==> src/rtl/pipe_hazard_ctrl.sv <==
// pipe_hazard_ctrl: hazard and sequencing control for the 5-stage pipeline.
//
// Tracks destination-register info of the instructions in EX, MEM and WB, and
// from it derives load-use stalls, taken-branch/jump flushes, a whole-pipe
// freeze while data memory is busy, and EX-stage operand forwarding selects.
// A saturating counter accumulates stall and freeze cycles.
//
// Ports:
//   clk, rst          clock; synchronous active-high reset
//   id_valid          IF/ID holds a real instruction
//   id_rs, id_rt      source registers of the ID instruction
//   id_uses_rs/rt     ID instruction actually reads rs / rt
//   id_dst            destination register chosen by RegDst
//   id_regwrite       RegWrite from the decoder
//   id_memread        MemRead from the decoder; nonzero marks a load
//   ex_take           branch taken / jump resolved in EX
//   mem_busy          data memory not ready, MEM must hold
//   cnt_clr           clear the stall counter
//   pc_write          PC enable
//   ifid_write        IF/ID enable
//   ifid_flush        load a NOP into IF/ID
//   idex_bubble       load a NOP into ID/EX
//   pipe_en           enable for ID/EX, EX/MEM, MEM/WB
//   fwd_a, fwd_b      operand select: 00 regfile, 10 EX/MEM, 01 MEM/WB
//   stall_cycles      saturating stall/freeze cycle count
module pipe_hazard_ctrl #(
  parameter int unsigned REG_W = 5,
  parameter int unsigned CNT_W = 16
) (
  input  logic             clk,
  input  logic             rst,
  input  logic             id_valid,
  input  logic [REG_W-1:0] id_rs,
  input  logic [REG_W-1:0] id_rt,
  input  logic             id_uses_rs,
  input  logic             id_uses_rt,
  input  logic [REG_W-1:0] id_dst,
  input  logic             id_regwrite,
  input  logic [1:0]       id_memread,
  input  logic             ex_take,
  input  logic             mem_busy,
  input  logic             cnt_clr,
  output logic             pc_write,
  output logic             ifid_write,
  output logic             ifid_flush,
  output logic             idex_bubble,
  output logic             pipe_en,
  output logic [1:0]       fwd_a,
  output logic [1:0]       fwd_b,
  output logic [CNT_W-1:0] stall_cycles
);

  typedef enum logic [2:0] {
    StReset,
    StFreeze,
    StFlush,
    StLoadUse,
    StRun
  } mode_e;

  mode_e mode;

  // Shadow copies of the in-flight instructions' register usage
  logic [REG_W-1:0] ex_rs_q, ex_rt_q, ex_dst_q;
  logic             ex_rw_q, ex_load_q;
  logic [REG_W-1:0] mem_dst_q;
  logic             mem_rw_q;
  logic [REG_W-1:0] wb_dst_q;
  logic             wb_rw_q;

  logic [CNT_W-1:0] cnt_q;

  logic load_use;
  logic id_keep;

  // ex_rw_q is already zero for writes to register 0, so no separate r0 check
  assign load_use = id_valid & ex_load_q & ex_rw_q &
                    ((id_uses_rs & (id_rs == ex_dst_q)) |
                     (id_uses_rt & (id_rt == ex_dst_q)));

  always_comb begin
    mode = StRun;
    if (rst) begin
      mode = StReset;
    end else if (mem_busy) begin
      // EX holds its branch, so ex_take is seen again once memory is ready
      mode = StFreeze;
    end else if (ex_take) begin
      // The stalled younger instruction is squashed anyway
      mode = StFlush;
    end else if (load_use) begin
      mode = StLoadUse;
    end
  end

  always_comb begin
    pc_write    = 1'b1;
    ifid_write  = 1'b1;
    ifid_flush  = 1'b0;
    idex_bubble = 1'b0;
    pipe_en     = 1'b1;
    unique case (mode)
      StReset: begin
        pc_write    = 1'b0;
        ifid_write  = 1'b0;
        ifid_flush  = 1'b1;
        idex_bubble = 1'b1;
        pipe_en     = 1'b0;
      end
      StFreeze: begin
        pc_write   = 1'b0;
        ifid_write = 1'b0;
        pipe_en    = 1'b0;
      end
      StFlush: begin
        ifid_flush  = 1'b1;
        idex_bubble = 1'b1;
      end
      StLoadUse: begin
        pc_write    = 1'b0;
        ifid_write  = 1'b0;
        idex_bubble = 1'b1;
      end
      default: ;
    endcase
  end

  // EX/MEM result is younger than MEM/WB, so it wins when both match
  function automatic logic [1:0] fwd_sel(input logic [REG_W-1:0] src);
    if (mem_rw_q && (mem_dst_q == src)) begin
      return 2'b10;
    end else if (wb_rw_q && (wb_dst_q == src)) begin
      return 2'b01;
    end
    return 2'b00;
  endfunction

  always_comb begin
    fwd_a = 2'b00;
    fwd_b = 2'b00;
    if (!rst) begin
      fwd_a = fwd_sel(ex_rs_q);
      fwd_b = fwd_sel(ex_rt_q);
    end
  end

  assign id_keep = id_valid & ~idex_bubble;

  always_ff @(posedge clk) begin
    if (rst) begin
      ex_rs_q   <= '0;
      ex_rt_q   <= '0;
      ex_dst_q  <= '0;
      ex_rw_q   <= 1'b0;
      ex_load_q <= 1'b0;
      mem_dst_q <= '0;
      mem_rw_q  <= 1'b0;
      wb_dst_q  <= '0;
      wb_rw_q   <= 1'b0;
    end else if (pipe_en) begin
      if (id_keep) begin
        ex_rs_q   <= id_rs;
        ex_rt_q   <= id_rt;
        ex_dst_q  <= id_dst;
        ex_rw_q   <= id_regwrite & (id_dst != '0);
        ex_load_q <= (id_memread != 2'b00);
      end else begin
        ex_rs_q   <= '0;
        ex_rt_q   <= '0;
        ex_dst_q  <= '0;
        ex_rw_q   <= 1'b0;
        ex_load_q <= 1'b0;
      end
      mem_dst_q <= ex_dst_q;
      mem_rw_q  <= ex_rw_q;
      wb_dst_q  <= mem_dst_q;
      wb_rw_q   <= mem_rw_q;
    end
  end

  always_ff @(posedge clk) begin
    if (rst) begin
      cnt_q <= '0;
    end else if (cnt_clr) begin
      cnt_q <= '0;
    end else if (((mode == StFreeze) || (mode == StLoadUse)) && (cnt_q != '1)) begin
      cnt_q <= cnt_q + {{(CNT_W-1){1'b0}}, 1'b1};
    end
  end

  assign stall_cycles = cnt_q;

endmodule
==> config.mk <==
export PLATFORM = ihp-sg13g2
export DESIGN_NAME = pipe_hazard_ctrl
export DESIGN_NICKNAME = d
export VERILOG_FILES = /design/src/rtl/pipe_hazard_ctrl.sv
export SDC_FILE = /design/constraint.sdc
export NUM_CORES = 1
export LEC_CHECK = 0
export ABC_AREA = 1
export BUFFER_PORTS_ARGS = -buffer_cell sg13g2_buf_2
export CELL_PAD_IN_SITES_DETAIL_PLACEMENT = 0
export CELL_PAD_IN_SITES_GLOBAL_PLACEMENT = 1
export CORE_MARGIN = 22
export CORE_UTILIZATION = 44
export DETAILED_ROUTE_END_ITERATION = 16
export PLACE_DENSITY = 0.87
export SETUP_SLACK_MARGIN = 0.5
export SLEW_MARGIN = 20
export SYNTH_ARGS = -nofsm -noshare
export SYNTH_HDL_FRONTEND = slang
export SYNTH_SLANG_ARGS = --single-unit
==> constraint.sdc <==
create_clock -name clk -period 2.12 [get_ports clk]
set_input_delay 0.212 -clock clk [delete_from_list [all_inputs] [get_ports clk]]
set_output_delay 0.212 -clock clk [all_outputs]
set_load 0.005 [all_outputs]
Yosys cells after proc, flatten, opt, wreduce, memory -nomap -nowiden
Index checks and enable logic that the tools add are counted.
Word-level totals
  output and inout port bits: 25
  input port bits: 26
  word-level logic and storage cells: 71
  bits in registers: 45
Cells by class
  equal/unequal tests: 10
  bitwise gates (word level): 9
  add/subtract/negate cells: 1
  reduce and logical (&&, ||, !) cells: 14
  multiplexer cells: 27
Operator list (number)
  5-bit == test: 6
  16-bit by 1-bit adder with 16-bit output (second input constant): 1
  2-bit two-way mux: 8
  16-bit != test (second input constant): 1
  5-bit two-way mux: 3
  1-bit two-way mux: 12
  3-bit two-way mux: 4
  1-bit AND: 7
  3-bit by 2-bit == test with 1-bit output (second input constant): 2
  2-bit OR reduction: 3
  3-bit OR reduction: 2
  1-bit logical AND: 5
  5-bit nonzero test: 1
  3-bit by 1-bit == test with 1-bit output (second input constant): 1
  3-bit logical NOT: 1
  2-bit nonzero test: 1
  1-bit logical OR: 1
  1-bit NOT: 1
  1-bit OR: 1

Logic depth before layout (Yosys ltp)
Gate-level depths: netlist of run 1.
  depth after elaboration: 14
  mapped depth: 13
  depth with buffers taken out: 12

Least setup slack after synthesis of run 1
No wires, ideal clock.
  path kind: register to register
  from: reg cnt_q[0], in the netlist stall_cycles[0]
  to: reg cnt_q[0], in the netlist stall_cycles[0]
  clock period less this slack: 1.648 ns
  arrival time: 1.529 ns
  data required time: 2.001 ns
  stages on the path, launching flop included: 12
  buffers on the path: 0
  slack: 0.472 ns
  cell sequence: dfrbpq_1 nand2_2 nor3_2 nand4_1 nor3_2 nand4_1 nor3_2 nand2_2 nand2_2 nand2_2 nand2_1 nor2b_2
Between the ends
  longest elaborated chain between the ends: 2
  elaborated cells between the ends (all ways): 3
  those cells by class: add/sub (1); eq/ne (1); reduce/logical (1)
Ends and longest elaborated chain
  start: declaration: RTL line 71  | logic [CNT_W-1:0] cnt_q;
  start signal: assignment: RTL line 187  | cnt_q <= cnt_q + {{(CNT_W-1){1'b0}}, 1'b1};
  branches (longest 2 deep; another with 16-bit by 1-bit adder with 16-bit output)
Parallel ways; which one is timed is not known.
A chain may end at the register's enable or synchronous reset.

Worst setup path after layout of run 1
  from: reg cnt_q[0], in the netlist stall_cycles[0]
  to: reg cnt_q[8], in the netlist stall_cycles[8]
Same word-level chain as after synthesis.

==> flow_metrics.env, run 1 <==
export IMPL_clockPowerShare=0.203
export IMPL_htree_num_levels=3
export IMPL_grt_busiest_layer="Metal2"
export IMPL_die_x_microns=149
export IMPL_vdd_drop_max_mv=2.12
export IMPL_syn_mean_instance_area_sq_um=14.1
export IMPL_post_drt_wl_per_cell_microns=20.0
export IMPL_min_period_ns=1.79
export IMPL_yosys_area_top_type="dfrbpq_1"
export IMPL_fp_coreArea_sq_mm=0.0107
export IMPL_place_gp_congestion=0.519
export IMPL_synth_area_leaders="dfrbpq_1, nand2_1, a21oi_1"
export IMPL_p_switching_mw=0.296
export IMPL_antenna_found_initial=0
export IMPL_rsz0062_at_grt="true"
export IMPL_yosysWarnings=1
export IMPL_synth_commonest_cells="nand2_1, dfrbpq_1, inv_1, a21oi_1, nor2_1"
export IMPL_finalNetCount=530
export IMPL_p_comb_frac=0.100
export IMPL_gr_usage_all_layers=0.0624
export IMPL_hold_class="in -> reg"
export IMPL_drt_initial_drc_count=101
export IMPL_avgViaCountPerCell=5.25
export IMPL_critPathArrivalTime_ns=1.90
export IMPL_startpoint_type="flop"
export IMPL_start_util=0.453
export IMPL_clock_sinks=45
export IMPL_grt_max_degree=9
export IMPL_antenna_left=0
export IMPL_path_clk_slew_ns=0.05
export IMPL_clock_latency_ns=0.23
export IMPL_cts_buffer_depth=2
export IMPL_io_buffers=50
export IMPL_rows=27
export IMPL_grt_pass1_wl_microns=15500
export IMPL_switching_share=0.173
export IMPL_syn_to_final_growth_pct=30.5
export IMPL_cp_required_ns=2.23
export IMPL_synth_most_common_cell="nand2_1"
export IMPL_crit_fanout=3
export IMPL_dp_cells=447
export IMPL_synth_distinct_cells=27
export IMPL_cts_tree="built"
export IMPL_ys_seq_area_frac=0.455
export IMPL_drive_above_1_share=0.218
export IMPL_io_pins=51
export IMPL_final_max_slew_viol_count=0
export IMPL_p_total_mw=1.71
export IMPL_grt_pass1_vias=2591
export IMPL_min_from="rst"
export IMPL_r2r_slack_ns=0.33
export IMPL_synth_area_sq_mm=0.00484
export IMPL_hold_buffers=0
export IMPL_skew_ns=0.00730
export IMPL_period_share=0.843
export IMPL_antenna_cells=0
export IMPL_hpwlAfterDp_microns=7570
export IMPL_die_area_sq_mm=0.0222
export IMPL_grt_use_metal4=0
export IMPL_taps=0
export IMPL_setup_violations_final=0
export IMPL_drc=0
export IMPL_p_seq_frac=0.697
export IMPL_cp_end_kind="flop"
export IMPL_worst_setup_path_type="reg -> reg"
export IMPL_min_delay_path_depth=2
export IMPL_worstMarginPinSlew_ns=0.249
export IMPL_yosysTopAreaCellShare=0.455
export IMPL_cts_buffers=9
export IMPL_ys_ff_latch=45
export IMPL_fp_dieH_microns=149
export IMPL_synth_flop_cell="dfrbpq_1"
export IMPL_grt_remaining_overflow=0
export IMPL_reg2reg_to="stall_cycles[8]"
export IMPL_holdWs_ns=0.129
export IMPL_firstDrtPassIters=4
export IMPL_timing_rr_start="stall_cycles[0]"
export IMPL_p_int_mw=1.42
export IMPL_layout_cells_non_filler=505
export IMPL_fin_setup_tns_ns=0
export IMPL_drv_cap=0
export IMPL_root_buffer="buf_4"
export IMPL_hold_violations=0
export IMPL_clock_fmax_mhz=559
export IMPL_via_count=2651
export IMPL_reg2reg_depth=19
export IMPL_syn_inst=344
export IMPL_run_status="completed"
export IMPL_p_per_area_mw_per_mm2=271
export IMPL_metal3_usage=0.0939
export IMPL_routed_wl_microns=10100
export IMPL_use_metal2=0.165
export IMPL_slew_headroom=0.901
export IMPL_whs_endpoint="ex_load_q"
export IMPL_drv_fanout=0
export IMPL_p_leak_nw=295
==> through the flow <==
| stage | worst slack [ns] | util | instance area [sq um] |
|---|---|---|---|
| final | 0.332 | 0.591 | 6320 |
| after floorplan | 0.505 | - | 5160 |
| after CTS | 0.480 | 0.566 | 6040 |
| after global placement | 0.296 | 0.531 | 5670 |
| after detailed placement | 0.210 | 0.531 | 5670 |
| after global routing | 0.238 | 0.591 | 6320 |
==> power by group through the flow <==
stage	combinational, mW	sequential [mW]	clock (mW)
floorplan	0.0933	1.20	0
global placement	0.144	1.21	0
detailed placement	0.145	1.21	0
CTS	0.152	1.19	0.357
global route	0.191	1.19	0.390
finish	0.171	1.19	0.347
==> worst max-delay path by stage <==
stage | startpoint | end | slack, ns
2_1_floorplan | stall_cycles[0] | stall_cycles[0] | 0.50
3_3_place_gp | stall_cycles[0] | stall_cycles[1] | 0.30
3_5_place_dp | stall_cycles[1] | stall_cycles[0] | 0.21
4_1_cts | stall_cycles[1] | stall_cycles[8] | 0.48
5_1_grt | stall_cycles[0] | stall_cycles[8] | 0.24
6_report | stall_cycles[0] | stall_cycles[8] | 0.33
==> worst max-delay path: stages, from the launching register on <==
cell,delay (ns)
dfrbpq_2,0.19
nand2_2,0.07
nor3_2,0.09
nand4_1,0.16
buf_1,0.11
buf_1,0.07
buf_1,0.07
buf_2,0.07
buf_2,0.07
buf_2,0.08
buf_1,0.07
buf_1,0.07
buf_1,0.07
buf_1,0.06
buf_2,0.08
o21ai_1,0.10
nand2b_1,0.08
nand3_1,0.05
nand2_1,0.05
nor2_1,0.06
==> metal layers <==
metal	wire, microns	vias up
Metal3	4160	51
Metal4	260	0
Metal5	0	-
Metal2	5680	1166
Metal1	-	1434
==> layout by cell type (no fill, tap or decap) <==
cell      count
dfrbpq_1     36
nand2_1      51
nor2b_2       3
nor2_2        7
nor3_1        2
a22oi_1       4
nor2_1       28
and2_1        2
o21ai_1      20
nand3_1      21
buf_8         4
a221oi_1      2
nor3_2        3
nor2b_1       9
buf_2        62
a21oi_2       2
inv_2         1
a21oi_1      35
and4_1        1
inv_1        42
xor2_1       11
nor4_1        4
buf_1        50
nand2_2       8
nand2b_1      6
buf_4        11
nand4_1       8
xnor2_1      18
dfrbpq_2      9
tiehi        45
==> cell type report <==
class	count	area, sq um
clock inverters	3	16.3
inverters	40	220
flip-flops and latches	45	2220
clock buffers	9	131
repair buffers	118	1050
fillers	610	4360
multi-input cells	245	2350
tie cells	45	327
==> logic make-up (layout without fill, tap and decap cells) <==
family / count (synthesis) / in the layout / share of synthesized area
AOI/OAI and AO/OA: 63 / 63 / 0.123
xor gates and xnor gates: 29 / 29 / 0.0870
buffers and inverters: 53 / 170 / 0.0671
DFF: 45 / 45 / 0.455
other: 1 / 45 / 0.00150
and+or+nand+nor: 153 / 153 / 0.266
==> registers in the layout, summed over array words and instances (netlist names) <==
signal        flops
ex_rt_q           5
mem_dst_q         5
ex_load_q         1
ex_rs_q           5
mem_rw_q          1
ex_dst_q          5
wb_rw_q           1
wb_dst_q          5
stall_cycles     16
ex_rw_q           1
==> timing repair <==
action	4_1_cts	5_1_grt
gates resized for setup	10	33
gates cloned	0	0
setup buffers	26	20
setup endpoints to repair	25	30
pin swaps	9	17
Note: power is estimated with default switching activity, not from simulation.
==> run 2, diff against run 1 <==
- CORE_UTILIZATION: 44 -> 39
- PLACE_DENSITY: 0.87 -> 0.82
- clock period: 2.12 -> 1.6 ns (I/O delays scaled with it)
==> run 2 against run 1 <==
  * Via count grew 0.68%
  * Combinational power grew 57%
  * Final cell count grew 2.8%
  * Critical path depth shrank 6
  * Core utilization shrank 3.3 points
  * Hold slack gained 0.036 ns
  * Routed wire length grew 7.6%
  * Non-clock buffer count grew 14
  * Global-route usage is essentially flat
  * Worst setup slack lost 0.33 ns
  * Clock skew is essentially flat
  * First-iteration DRC count grew 41%
  * Critical path type unchanged
  * Critical endpoint is now stall_cycles[1]
==> flow_metrics.env, run 2 (synthesis gave the netlist of run 1 again) <==
export IMPL_run_status="completed"
export IMPL_seq_area_sq_mm=0.00224
export IMPL_syn_to_final_growth_pct=40.3
export IMPL_wl_metal2_microns=6180
export IMPL_setup_violations_final=0
export IMPL_skew_ns=0.00756
export IMPL_startpoint_type="flop"
export IMPL_taps=0
export IMPL_drv_fanout=0
export IMPL_io_pins=51
export IMPL_clock_latency_ns=0.24
export IMPL_dr_wl_metal3_microns=4450
export IMPL_cts_buffers=9
export IMPL_cp_required_ns=1.71
export IMPL_clock_fmax_mhz=627
export IMPL_cts_tree="built"
export IMPL_worst_slack_ns=0.00629
export IMPL_worst_setup_path_type="reg -> reg"
export IMPL_grt_pass1_vias=2747
export IMPL_avgViaCountPerCell=5.14
export IMPL_antenna_left=0
export IMPL_hpwlAfterDp_microns=7870
export IMPL_drc=0
export IMPL_routed_wl_microns=10900
export IMPL_grt_pass1_wl_microns=17000
export IMPL_post_drt_wl_per_cell_microns=20.9
export IMPL_fp_coreArea_sq_mm=0.0122
export IMPL_r2r_slack_ns=0.006
export IMPL_hold_class="in -> reg"
export IMPL_die_area_sq_mm=0.0242
export IMPL_start_util=0.398
export IMPL_period_share=0.996
export IMPL_drv_cap=0
export IMPL_multi_input_area_sq_mm=0.00254
export IMPL_path_clk_slew_ns=0.05
export IMPL_p_leak_nw=366
export IMPL_fp_dieH_microns=155
export IMPL_grt_remaining_overflow=0
export IMPL_root_buffer="buf_4"
export IMPL_die_x_microns=155
export IMPL_dp_cells=454
export IMPL_htree_num_levels=3
export IMPL_gr_usage_all_layers=0.0620
export IMPL_p_per_area_mw_per_mm2=342
export IMPL_cp_end_kind="flop"
export IMPL_route_metal4_wl_microns=242
export IMPL_utilization=0.559
export IMPL_vdd_drop_max_mv=8.46
export IMPL_p_total_mw=2.33
export IMPL_finalNetCount=544
export IMPL_worstMarginPinSlew_ns=0.216
export IMPL_cts_buffer_depth=2
export IMPL_grt_max_degree=9
export IMPL_final_common_cell="buf_1"
export IMPL_drive_above_1_share=0.322
export IMPL_crit_fanout=4
export IMPL_fin_setup_tns_ns=0
export IMPL_rsz0062_at_grt="true"
export IMPL_num_fill_cells=715
export IMPL_firstDrtPassIters=4
export IMPL_final_max_slew_viol_count=0
export IMPL_most_common_layout_cells="buf_1, buf_2, tiehi"
export IMPL_drt_initial_drc_count=142
export IMPL_antenna_cells=0
export IMPL_clock_sinks=45
export IMPL_rows=29
export IMPL_via_count=2669
export IMPL_io_buffers=50
export IMPL_critPathArrivalTime_ns=1.71
export IMPL_min_period_ns=1.59
export IMPL_post_place_ws_ns=-0.00205
export IMPL_antenna_found_initial=0
export IMPL_slew_headroom=0.914
export IMPL_place_gp_congestion=0.529
export IMPL_hold_violations=0
export IMPL_largest_register_ffs=16
export IMPL_layout_cells_non_filler=519
## run 2: cell count changes in the layout (fill, tap and decap cells not counted), sizes merged
cell  delta
buf     +14
## run 2: repair_timing
| item | in CTS | in global routing |
|---|---|---|
| endpoints found under the setup margin | 41 | 41 |
| hold buffers | 0 | 0 |
| gates cloned | 0 | 0 |
| setup buffers | 38 | 15 |
| pin swaps | 12 | 23 |
| resized for setup | 43 | 62 |
## run 2: worst paths after layout
path,startpoint,to,cells past startpoint
hold reg to reg,stall_cycles[7],stall_cycles[7],2
hold / removal,cnt_clr,stall_cycles[1],4
setup reg to reg,stall_cycles[2],stall_cycles[1],13
setup / recovery,stall_cycles[2],stall_cycles[1],13
## run 2: final cells by class
type / count / area share
clock buffer: 9 / 0.0192
clock inverter: 3 / 0.00240
inverter: 40 / 0.0350
multi-input combinational: 245 / 0.374
sequential: 45 / 0.330
tie: 45 / 0.0481
timing repair buffer: 132 / 0.192
## run 2: per-stage QoR
step                      hold WS (ns)  area (sq um)
after global placement           0.296          5730
after global routing             0.162          6790
after CTS                        0.149          6330
final                            0.165          6790
after detailed placement         0.296          5730
after floorplan                  0.278          5190
## run 2: worst max-delay path, cell delays in order, from the launching register on
cell	delay [ns]
dfrbpq_2	0.21
inv_4	0.03
nor3_2	0.10
nand4_1	0.17
nor3_2	0.14
nand4_1	0.17
nor3_2	0.14
buf_1	0.11
nand2_2	0.05
nand2_2	0.05
nand2_2	0.09
buf_1	0.09
nand2_2	0.03
nor2b_2	0.10
## run 2: routing by layer
| layer | share of wire | up-vias | global-route usage |
|---|---|---|---|
| Metal2 | 0.57 | 1162 | 0.164 |
| Metal1 | - | 1457 | - |
| Metal3 | 0.41 | 50 | 0.0915 |
| Metal5 | 0 | - | 0 |
| Metal4 | 0.022 | 0 | 0.00115 |
## run 2: report_power, final
group          switching (mW)  internal (mW)
clock network           0.261          0.213
logic                   0.141          0.128
registers              0.0212           1.56
==> run 3, diff against run 2 <==
- ABC_CLOCK_PERIOD_IN_PS: default -> 1600
- PLACE_DENSITY: 0.82 -> 0.83
==> run 3 against run 2 <==
  * The flow now finishes with violations (negative setup slack)
  * Global-route usage fell by 0.11 points
  * Non-clock buffer count fell by 1
  * Worst setup slack got worse by 0.027 ns
  * Sequential cell count did not move
  * Via count rose by 2.6%
  * Final cell count fell by 0.19%
  * Clock power fell by 1%
  * Clock skew fell by 0.0014 ns
  * Critical path type unchanged
  * Critical endpoint is now stall_cycles[8]
==> flow_metrics.env, run 3 (synthesis gave the netlist of run 1 again) <==
export IMPL_via_count=2738
export IMPL_gr_usage_all_layers=0.0609
export IMPL_grt_remaining_overflow=0
export IMPL_drv_fanout=0
export IMPL_cp_top_family="buffers and inverters"
export IMPL_taps=0
export IMPL_worst_setup_path_type="reg -> reg"
export IMPL_startpoint_type="flop"
export IMPL_critPathArrivalTime_ns=1.73
export IMPL_worst_path_stages=17
export IMPL_run_status="finished, violations left"
export IMPL_syn_to_final_growth_pct=39.3
export IMPL_cp_required_ns=1.71
export IMPL_drv_cap=0
export IMPL_drt_initial_drc_count=129
export IMPL_vdd_drop_max_mv=3.72
export IMPL_cp_end_kind="flop"
export IMPL_drive_above_1_share=0.324
export IMPL_r2r_slack_ns=-0.02
export IMPL_start_util=0.398
export IMPL_placed_area_sq_mm=0.00574
export IMPL_whs_endpoint="ex_load_q"
export IMPL_hold_buffers=0
export IMPL_worst_slack_ns=-0.0212
export IMPL_crit_fanout=2
export IMPL_route_metal4_wl_microns=307
export IMPL_num_fill_cells=701
export IMPL_finalNetCount=543
export IMPL_io_pins=51
export IMPL_cts_buffers=9
export IMPL_cp_num_buf_inv=9
export IMPL_most_common_layout_cells="buf_2, buf_1, tiehi"
export IMPL_min_period_ns=1.62
export IMPL_p_total_mw=2.31
export IMPL_p_per_area_mw_per_mm2=342
export IMPL_max_stage_delay_ns=0.20
export IMPL_place_gp_congestion=0.522
export IMPL_die_area_sq_mm=0.0242
export IMPL_hold_violations=0
export IMPL_cts_tree="built"
export IMPL_io_buffers=50
export IMPL_cp_cell_sequence="nand2_2 -> nor3_2 -> nand4_1 -> buf_1 -> buf_1 -> buf_1 -> buf_1 -> buf_1 -> buf_1 -> buf_1 -> buf_1 -> buf_2 -> o21ai_1 -> nand2b_1 -> nand3_1 -> nand2_1 -> nor2_1"
export IMPL_fin_setup_tns_ns=-0.0212
export IMPL_largest_register_ffs=16
export IMPL_rows=29
export IMPL_reg2reg_to="stall_cycles[8]"
export IMPL_firstDrtPassIters=4
export IMPL_hold_class="in -> reg"
export IMPL_cts_buffer_depth=2
export IMPL_avgViaCountPerCell=5.29
export IMPL_routed_wl_microns=11200
export IMPL_post_place_ws_ns=0.0174
export IMPL_grt_pass1_vias=2694
export IMPL_grt_pass1_wl_microns=16600
export IMPL_min_delay_path_depth=3
export IMPL_reg2reg_depth=17
export IMPL_p_leak_nw=371
export IMPL_holdWs_ns=0.155
export IMPL_dr_wl_metal3_microns=4510
export IMPL_fp_coreArea_sq_mm=0.0122
export IMPL_path_common_cell="buf_1"
export IMPL_grt_max_degree=9
export IMPL_period_share=1.01
export IMPL_wl_metal2_microns=6340
export IMPL_final_area_sq_mm=0.00674
export IMPL_timing_rr_start="stall_cycles[1]"
export IMPL_rsz0062_at_grt="true"
export IMPL_worstMarginPinSlew_ns=0.241
export IMPL_antenna_found_initial=0
export IMPL_root_buffer="buf_4"
export IMPL_final_common_cell="buf_2"
export IMPL_clock_fmax_mhz=617
export IMPL_drc=0
export IMPL_antenna_cells=0
export IMPL_clock_sinks=45
export IMPL_setup_violations_final=1
export IMPL_seq_area_sq_mm=0.00224
export IMPL_path_clk_slew_ns=0.05
export IMPL_fp_dieH_microns=155
export IMPL_htree_num_levels=3
export IMPL_antenna_left=0
export IMPL_clock_latency_ns=0.23
export IMPL_violations="negative setup slack"
export IMPL_hpwlAfterDp_microns=7780
export IMPL_die_x_microns=155
export IMPL_post_drt_wl_per_cell_microns=21.6
export IMPL_multi_input_area_sq_mm=0.00254
export IMPL_skew_ns=0.00612
export IMPL_slew_headroom=0.904
export IMPL_crit_slowest_cell="dfrbpq_2"
export IMPL_final_max_slew_viol_count=0
export IMPL_min_from="mem_busy"
run 3: cell count changes in the layout (fill, tap and decap cells not counted), moves of 2 or more:
cell and delta:
dfrbpq_2 -2, buf_1 -4, buf_2 +3, dfrbpq_1 +2, a21oi_2 +2, nor2_2 -2
nor2_1 +2, a21oi_1 -2, buf_16 -2
run 3: worst max-delay path by stage:
stage               startpoint               to
6_report       stall_cycles[1]  stall_cycles[8]
5_1_grt        stall_cycles[1]  stall_cycles[8]
4_1_cts            ex_dst_q[1]         pc_write
3_5_place_dp       ex_dst_q[1]  stall_cycles[1]
3_3_place_gp       ex_dst_q[1]  stall_cycles[0]
2_1_floorplan  stall_cycles[0]  stall_cycles[0]
run 3: where the power goes:
part / internal, mW / total (mW) / switching [mW]
clock: 0.213 / 0.468 / 0.255
sequential: 1.56 / 1.58 / 0.0215
combinational: 0.118 / 0.257 / 0.139
total: 1.89 / 2.31 / 0.416
run 3: metrics by stage:
| stage | util | std cells |
|---|---|---|
| floorplan | - | 388 |
| global placement | 0.472 | 453 |
| detailed placement | 0.472 | 453 |
| CTS | 0.525 | 495 |
| global route | 0.555 | 518 |
| finish | 0.555 | 518 |
run 3: cell type report:
class                      count  share of cell area
clock buffer                   9              0.0194
clock inverter                 3             0.00242
inverter                      40              0.0358
multi-input combinational    245               0.377
sequential                    45               0.332
tie                           45              0.0484
timing repair buffer         131               0.185
run 3: worst reg2reg max path: stages (launching register included):
cell and delay (ns):
dfrbpq_2 0.20, nand2_2 0.06, nor3_2 0.09, nand4_1 0.18, buf_1 0.12, buf_1 0.07
buf_1 0.06, buf_1 0.06, buf_1 0.07, buf_1 0.06, buf_1 0.07, buf_1 0.07
buf_2 0.08, o21ai_1 0.09, nand2b_1 0.07, nand3_1 0.05, nand2_1 0.05, nor2_1 0.06
run 3: repair_timing:
action	in CTS	in global routing
setup endpoints to repair	41	41
hold endpoints to repair	0	0
setup buffers	30	23
pin swaps	25	15
gates cloned	0	0
gates resized for setup	59	44
run 3: per-layer routing:
| layer | GRT usage | vias up | share of wire |
|---|---|---|---|
| Metal1 | - | 1457 | - |
| Metal2 | 0.161 | 1211 | 0.57 |
| Metal3 | 0.0907 | 66 | 0.40 |
| Metal4 | 0.000384 | 4 | 0.027 |
| Metal5 | 0 | - | 0.00072 |
